--- config.mk ---
export PLATFORM = asap7
export DESIGN_NAME = store_access_unit
export DESIGN_NICKNAME = d
export VERILOG_FILES = /design/src/rtl/store_access_unit_pkg.sv /design/src/rtl/store_merge.sv /design/src/rtl/store_access_unit.sv
export SDC_FILE = /design/constraint.sdc
export NUM_CORES = 1
export LEC_CHECK = 0
export BUFFER_PORTS_ARGS = -buffer_cell BUFx2_ASAP7_75t_R
export CAP_MARGIN = 40
export CORE_ASPECT_RATIO = 0.5
export CORE_MARGIN = 1
export CORE_UTILIZATION = 51
export CORNER = TC
export DETAILED_ROUTE_END_ITERATION = 16
export PLACE_DENSITY = 0.83
export SYNTH_ARGS = -nofsm -noshare
export SYNTH_HDL_FRONTEND = slang
export SYNTH_SLANG_ARGS = --single-unit
--- constraint.sdc ---
# times in ps, capacitances in fF
create_clock -name i_clock -period 370 [get_ports i_clock]
set_clock_uncertainty 5 [all_clocks]
set_input_delay 55.5 -clock i_clock [delete_from_list [all_inputs] [get_ports i_clock]]
set_output_delay 55.5 -clock i_clock [all_outputs]
set_load 2 [all_outputs]
--- src/rtl/store_access_unit_pkg.sv ---
// Shared definitions for the store path: size encodings, FSM state codes and
// the load-side DATA_* lane constants.
package store_access_unit_pkg;

  typedef enum logic [1:0] {
    SIZE_NONE = 2'b00,
    SIZE_BYTE = 2'b01,
    SIZE_HALF = 2'b10,
    SIZE_WORD = 2'b11
  } size_t;

  typedef enum logic [1:0] {
    ST_IDLE  = 2'b00,
    ST_READ  = 2'b01,
    ST_WRITE = 2'b10,
    ST_ERR   = 2'b11
  } state_t;

  // Lane widths and masks shared with the load-side extractor.
  localparam int          DATA_BYTE_BITS = 8;
  localparam int          DATA_HALF_BITS = 16;
  localparam int          DATA_WORD_BITS = 32;
  localparam logic [31:0] DATA_BYTE_MASK = 32'h0000_00FF;
  localparam logic [31:0] DATA_HALF_MASK = 32'h0000_FFFF;
  localparam logic [31:0] DATA_WORD_MASK = 32'hFFFF_FFFF;

endpackage

--- src/rtl/store_merge.sv ---
// Little-endian lane merge: overlays the store data onto the old memory word
// according to size and byte offset.
module store_merge
  import store_access_unit_pkg::*;
#(
  parameter int NB_BITS = 32
) (
  input  logic [NB_BITS-1:0] i_old,
  input  logic [NB_BITS-1:0] i_data,
  input  size_t              i_size,
  input  logic [1:0]         i_lane,
  output logic [NB_BITS-1:0] o_word
);

  logic [4:0] byte_lsb;
  logic [4:0] half_lsb;

  assign byte_lsb = {i_lane, 3'b000};
  assign half_lsb = {i_lane[1], 4'b0000};

  always_comb begin
    o_word = i_old;
    case (i_size)
      SIZE_BYTE: o_word[byte_lsb +: DATA_BYTE_BITS] = i_data[DATA_BYTE_BITS-1:0];
      SIZE_HALF: o_word[half_lsb +: DATA_HALF_BITS] = i_data[DATA_HALF_BITS-1:0];
      SIZE_WORD: o_word = i_data;
      default:   o_word = i_old;
    endcase
  end

endmodule

--- src/rtl/store_access_unit.sv ---
// Store access unit: accepts MEM-stage stores, performs read-modify-write for
// sub-word stores and rejects misaligned HALF/WORD accesses.
module store_access_unit
  import store_access_unit_pkg::*;
#(
  parameter int NB_BITS = 32,
  parameter int NB_ADDR = 10
) (
  input  logic               i_clock,
  input  logic               i_reset,
  input  logic               i_valid,
  input  logic [NB_BITS-1:0] i_addr,
  input  logic [NB_BITS-1:0] i_data,
  input  logic [1:0]         i_size,
  output logic               o_ready,
  output logic [NB_ADDR-1:0] o_mem_addr,
  output logic               o_mem_re,
  output logic               o_mem_we,
  output logic [NB_BITS-1:0] o_mem_wdata,
  input  logic [NB_BITS-1:0] i_mem_rdata,
  output logic               o_done,
  output logic               o_misaligned
);

  state_t             state;
  state_t             state_nxt;
  size_t              req_size;
  logic               accept;
  logic [NB_BITS-1:0] merged;

  logic [NB_ADDR-1:0] waddr_p0;
  logic [1:0]         lane_p0;
  logic [NB_BITS-1:0] data_p0;
  size_t              size_p0;

  // Address bits above the memory size wrap away by design.
  logic               unused_addr_hi;
  assign unused_addr_hi = ^i_addr[NB_BITS-1:NB_ADDR+2];

  function automatic logic is_misaligned(input size_t size, input logic [1:0] lane);
    return ((size == SIZE_HALF) && lane[0]) ||
           ((size == SIZE_WORD) && (lane != 2'b00));
  endfunction

  assign req_size = size_t'(i_size);
  assign accept   = i_valid && (state == ST_IDLE) && (req_size != SIZE_NONE);

  // Acceptance stage: latch the request and advance the FSM.
  always_ff @(posedge i_clock or negedge i_reset) begin
    if (!i_reset) begin
      state    <= ST_IDLE;
      waddr_p0 <= '0;
      lane_p0  <= '0;
      data_p0  <= '0;
      size_p0  <= SIZE_NONE;
    end else begin
      state <= state_nxt;
      if (accept) begin
        waddr_p0 <= i_addr[NB_ADDR+1:2];
        lane_p0  <= i_addr[1:0];
        data_p0  <= i_data;
        size_p0  <= req_size;
      end
    end
  end

  always_comb begin
    state_nxt = state;
    case (state)
      ST_IDLE: begin
        if (accept) begin
          if (is_misaligned(req_size, i_addr[1:0])) state_nxt = ST_ERR;
          else if (req_size == SIZE_WORD)           state_nxt = ST_WRITE;
          else                                      state_nxt = ST_READ;
        end
      end
      ST_READ:  state_nxt = ST_WRITE;
      ST_WRITE: state_nxt = ST_IDLE;
      ST_ERR:   state_nxt = ST_IDLE;
      default:  state_nxt = ST_IDLE;
    endcase
  end

  // The read word arrives during WRITE, one cycle after the READ strobe.
  store_merge #(
    .NB_BITS(NB_BITS)
  ) u_merge (
    .i_old (i_mem_rdata),
    .i_data(data_p0),
    .i_size(size_p0),
    .i_lane(lane_p0),
    .o_word(merged)
  );

  always_comb begin
    o_ready      = (state == ST_IDLE);
    o_mem_re     = (state == ST_READ);
    o_mem_we     = (state == ST_WRITE);
    o_done       = (state == ST_WRITE);
    o_misaligned = (state == ST_ERR);
    o_mem_addr   = (state == ST_IDLE) ? '0 : waddr_p0;
    o_mem_wdata  = (state == ST_WRITE) ? merged : '0;
  end

endmodule

==> Word-level counts from Yosys, hierarchy flattened <==
Index checks and enable logic that the tools add are counted.
{ "classes": {"eq_ne": 9, "n_addsub": 2, "reduce_logical": 9, "shift": 4, "muxes": 9} }
{ "ops": {"columns": ["operator", "n"], "rows": [
  ["32-bit case mux with 3 select lines", 1],
  ["32-bit bitwise mux", 2],
  ["32-bit 2-to-1 mux", 1],
  ["16-bit by 7-bit variable shift with 32-bit output (first input constant)", 1],
  ["8-bit by 7-bit variable shift with 32-bit output (first input constant)", 1],
  ["16-bit by 7-bit indexed part select with 32-bit output", 1],
  ["8-bit by 7-bit indexed part select with 32-bit output", 1],
  ["5-bit negator with 7-bit output", 2],
  ["2-bit equality test (second input constant)", 6],
  ["10-bit 2-to-1 mux", 1],
  ["2-bit 2-to-1 mux", 3],
  ["2-bit case mux with 3 select lines", 1],
  ["2-bit by 1-bit equality test with 1-bit output (second input constant)", 2],
  ["1-bit logical AND", 4],
  ["2-bit nonzero test", 2],
  ["2-bit zero test", 1],
  ["2-bit by 1-bit inequality test with 1-bit output (second input constant)", 1],
  ["2-bit OR reduction", 1],
  ["1-bit logical OR", 1]
]} }
{ "word_totals": {"input_bits": 101, "register_bits": 48, "output_inout_bits": 47, "word_cells": 38} }

==> Longest topological paths before layout <==
{ "logic_depth": {"depth_word": 6, "depth_mapped": 7, "mapped_depth_nobuf": 4} }

==> By module <==
A second synthesis with hierarchy kept.
{ "hier_totals": {"hier_cells": 366, "hier_area_um2": 49.966} }
{ "modules_own_cells": {"columns": ["mod", "seq_area_each_um2", "area_per_inst_um2", "cells_per_inst", "instances"], "rows": [
  ["store_access_unit", 18.196, 37.689, 258, 1],
  ["store_merge", 0.000, 12.276, 108, 1]
]} }

==> Worst setup path before layout <==
Ideal clock, no wire load.
{ "synth_timing": {"path_type": "reg2out", "startpoint": "register size_p0[1]", "endpoint": "output o_mem_wdata[10]", "stages_incl_launch_ff": 6, "arrival_ps": 234.2, "required_time_ps": 309.5, "setup_slack_ps": 75.3, "path_buffers": 1, "cell_sequence": "DFFASRHQNx1 -> INVx2 -> NAND2x1 -> OA211x2 -> BUFx3 -> AO221x1"} }
{ "synth_via": {"elab_chain_len": 3, "elab_cells_between_ends": 5, "classes_between": "eq/ne: 3; mux: 2"} }
{ "synth_rtl": {"columns": ["element", "line", "text"], "rows": [
  ["from (decl)", "store_access_unit.sv:34", "size_t size_p0;"],
  ["from (signal assigned)", "store_access_unit.sv:62", "size_p0 <= req_size;"],
  ["2-bit equality test or 2-bit by 1-bit equality test with 1-bit output (tied branches)", "store_merge.sv:23", "case (i_size)"],
  ["32-bit case mux with 3 select lines *", "store_merge.sv:23", null],
  ["32-bit 2-to-1 mux *", "store_access_unit.sv:102", "o_mem_wdata = (state == ST_WRITE) ? merged : '0;"],
  ["to (decl)", "store_access_unit.sv:19", "output logic [NB_BITS-1:0] o_mem_wdata,"]
]} }
Every way passes the cells marked *; elsewhere a longest branch is shown, timed or not.

==> Final worst setup path <==
{ "layout_timing": {"startpoint": "register size_p0[1]", "endpoint": "output o_mem_wdata[9]"} }
Same word-level chain as after synthesis.

==> summary.md <==
| Metric | Value |
|---|---|
| Largest net degree at the start of global routing | `49` |
| Setup TNS | `0 ps` |
| CP required | `310 ps` |
| Min-Delay Path Class | `in2reg` |
| Nets | `665` |
| Share of cells above drive strength 1 | `45.5%` |
| Critical path data arrival time | `305 ps` |
| H-tree levels | `2` |
| CP max stage delay | `73 ps` |
| Clock Tree Root | `BUFx4` |
| #FFs+latches synth | `48` |
| Port bufs | `127` |
| Drt initial violations | `188` |
| PwrDens | `11,300 mW/mm^2` |
| Antenna diode count | `0` |
| LEAKAGE | `49.9 nW` |
| Seq pwr share | `31.9%` |
| Critical path's top delay family | `compound AO/OA/AOI/OAI gates` |
| Crit end category | `output pin` |
| Internal Power | `0.429 mW` |
| Worst Setup Path Type | `reg2out` |
| Switching fraction of total power | `40.8%` |
| Ys flop type | `DFFASRHQNx1` |
| Hpwl dp | `915 um` |
| Hold Slack | `6.65 ps` |
| TritonRoute pass-1 iters | `4` |
| DR WL/cell | `2.00 um` |
| Initial Util | `52.7%` |
| CP max stage cell | `DFFASRHQNx1` |
| Hold EP | `data_p0[1]$_DFFE_PN0P_` |
| Power Total | `0.724 mW` |
| # DRC | `0` |
| Crit path depth | `6` |
| GR Util All Layers | `10.6%` |
| Total grt overflow | `0` |
| Post-Syn Instances | `377` |
| Clock Sinks | `48` |
| Routed vias/inst | `7.12` |
| Setup crit start kind | `flop` |
| GP Congestion | `0.582` |
| CP cell instances | `BUFx3 -> INVx3 -> NAND2x1 -> OA211x2 -> AO221x1 -> BUFx2` |
| Clk slew on worst S/H paths | `29 ps` |
| CTS Hold Bufs | `0` |
| Num ports | `148` |
| Inserted Clock Buffers | `5` |
| Reg2Reg Depth | `6` |
| Clk network pwr share | `12.4%` |
| Fin. Hold Viols | `0` |
| Peak VDD IR | `0.00389 V` |
| Post-Route WL | `1230 um` |
| Die W | `15.9 um` |
| Part of the cycle the worst path needs | `98.9%` |
| Worst slew pin tran | `238 ps` |
| Clock tree buffer depth | `2` |
| NetSw | `0.295 mW` |
| Register-to-register setup slack | `41 ps` |
| Syn_area_per_cell | `0.130 um^2` |
| HP Start | `i_data[1]` |
| Synth unique cells | `28` |
| Fmax | `2.73 GHz` |
| Final min period | `366 ps` |
| Cell Area, Synth | `49.1 um^2` |
| Yosys warns | `1` |
| Routed Antenna Nets | `0` |
| Util after Layout | `69.0%` |
| Core area | `93.3 um^2` |
| R2R Path End | `waddr_p0[1]$_DFFE_PN0P_` |
| Number of cells on the worst hold path | `2` |
| Fin area | `64.3 um^2` |
| Critical Path Fanout Max | `9` |
| Critical path buffers and inverters | `3` |
| DIE HEIGHT | `8.94 um` |
| Post-DP Area | `59.9 um^2` |
| # setup viols final | `0` |
| Worst r2r src | `state[0]$_DFFE_PN0P_` |
| Max-Cap Viols | `0` |
| Die area | `142 um^2` |
| Fill count | `521` |
| Global-route wire length before repair | `1890 um` |
| Vias | `4,377` |
| Ys async rst share | `100%` |
| Comb power frac | `55.8%` |
| Latest clock arrival within the worst-skew pair | `59 ps` |
| FP Rows | `25` |
| RSZ-0062 raised after global routing | `true` |
| Layout area overhead | `30.9%` |
| Vias in the first global route | `3,959` |
| Slew HR | `25.7%` |
| Slew Viols, Final | `0` |
| Post-synthesis sequential area ratio | `37.0%` |
| Outcome | `finished, final reports clean` |
| CTS tree | `done` |
==> how the worst max path moves through the flow <==
stage,start,endpoint,slack [ps]
2_1_floorplan,size_p0[1]$_DFFE_PN0P_,o_mem_wdata[10],75
3_3_place_gp,size_p0[1]$_DFFE_PN0P_,o_mem_wdata[17],30
3_5_place_dp,size_p0[1]$_DFFE_PN0P_,o_mem_wdata[20],29
4_1_cts,size_p0[0]$_DFFE_PN0P_,o_mem_wdata[9],1
5_1_grt,size_p0[0]$_DFFE_PN0P_,o_mem_wdata[30],-4
6_report,size_p0[1]$_DFFE_PN0P_,o_mem_wdata[9],4
==> cell usage in the layout (no fill, tap or decap), types with 9 or more instances in the layout <==
cell type and count:
AND2x2 14, AND4x1 16, AO21x1 27, AO21x2 31
AO221x1 16, AO32x1 13, AOI21x1 9, BUFx2 114
BUFx3 31, BUFx6f 16, DFFASRHQNx1 48, INVx1 32
NAND2x1 10, NOR2x1 72, OA21x2 23, TIEHIx1 48
==> power groups by stage <==
stage               logic (mW)  clock network (mW)  registers (mW)
floorplan                0.286                   0           0.227
global placement         0.335                   0           0.241
detailed placement       0.338                   0           0.242
CTS                      0.379              0.0907           0.230
global route             0.420              0.0948           0.233
finish                   0.404              0.0895           0.231
==> layer usage <==
layer	track usage [%]	wire, um	vias to the layer above
M5	4.20	84	0
M7	0	0	-
M6	0	0	0
M1	-	-	1632
M2	24.1	413	2219
M4	4.16	183	99
M3	19.5	547	427
==> per-stage QoR <==
step                      setup slack, ps  cells
after global placement               30.3    583
final                                4.13    615
after floorplan                      75.3    424
after global routing                -3.71    615
after detailed placement             28.9    583
after CTS                            1.18    610
==> final cells by class <==
cell class | instances | area [um^2] | share of cell area (%)
inverter | 34 | 1.53 | 2.38
sequential | 48 | 18.2 | 28.3
timing repair buffer | 163 | 13.7 | 21.3
clock inverter | 2 | 0.175 | 0.272
multi-input combinational | 264 | 26.5 | 41.1
tap | 50 | 1.46 | 2.27
tie | 48 | 2.10 | 3.26
clock buffer | 6 | 0.685 | 1.07
==> cells in the mapped netlist, types with 2 or more instances <==
cell type    instances  area (um^2)
AO21x1              28         2.45
AND3x1               5        0.437
AO21x2              30         3.06
BUFx4f               2        0.233
OA211x2              3        0.350
NOR2x1              74         6.47
BUFx2               15         1.09
AO32x1              13         1.52
BUFx6f               4        0.583
OR3x1                9        0.787
NAND2x1             11        0.962
BUFx12f              3        0.787
INVx1               33         1.44
DFFASRHQNx1         48         18.2
OA21x2              23         2.35
AO221x1             16         2.33
BUFx3                6        0.525
OR2x2                4        0.350
OAI22x1              3        0.437
AOI21x1              9         1.05
AND2x2              15         1.31
AND4x1              17         1.74
==> cell families after synthesis <==
kind of cell / share of synthesized area [%]
simple gates: 25.3
buf+inv: 9.61
flops: 37.0
other cells: 0.0890
compound gates: 27.9
==> sequential cells by signal, summed over array words and instances, names as in the netlist <==
register  flops
lane_p0       2
state         2
size_p0       2
data_p0      32
waddr_p0     10
==> repair_timing <==
item                       4_1_cts  5_1_grt
pin swaps                        4       18
setup buffers                   19        5
resized for setup                7       25
setup endpoints to repair       32       29
(Power assumes the default switching activity.)
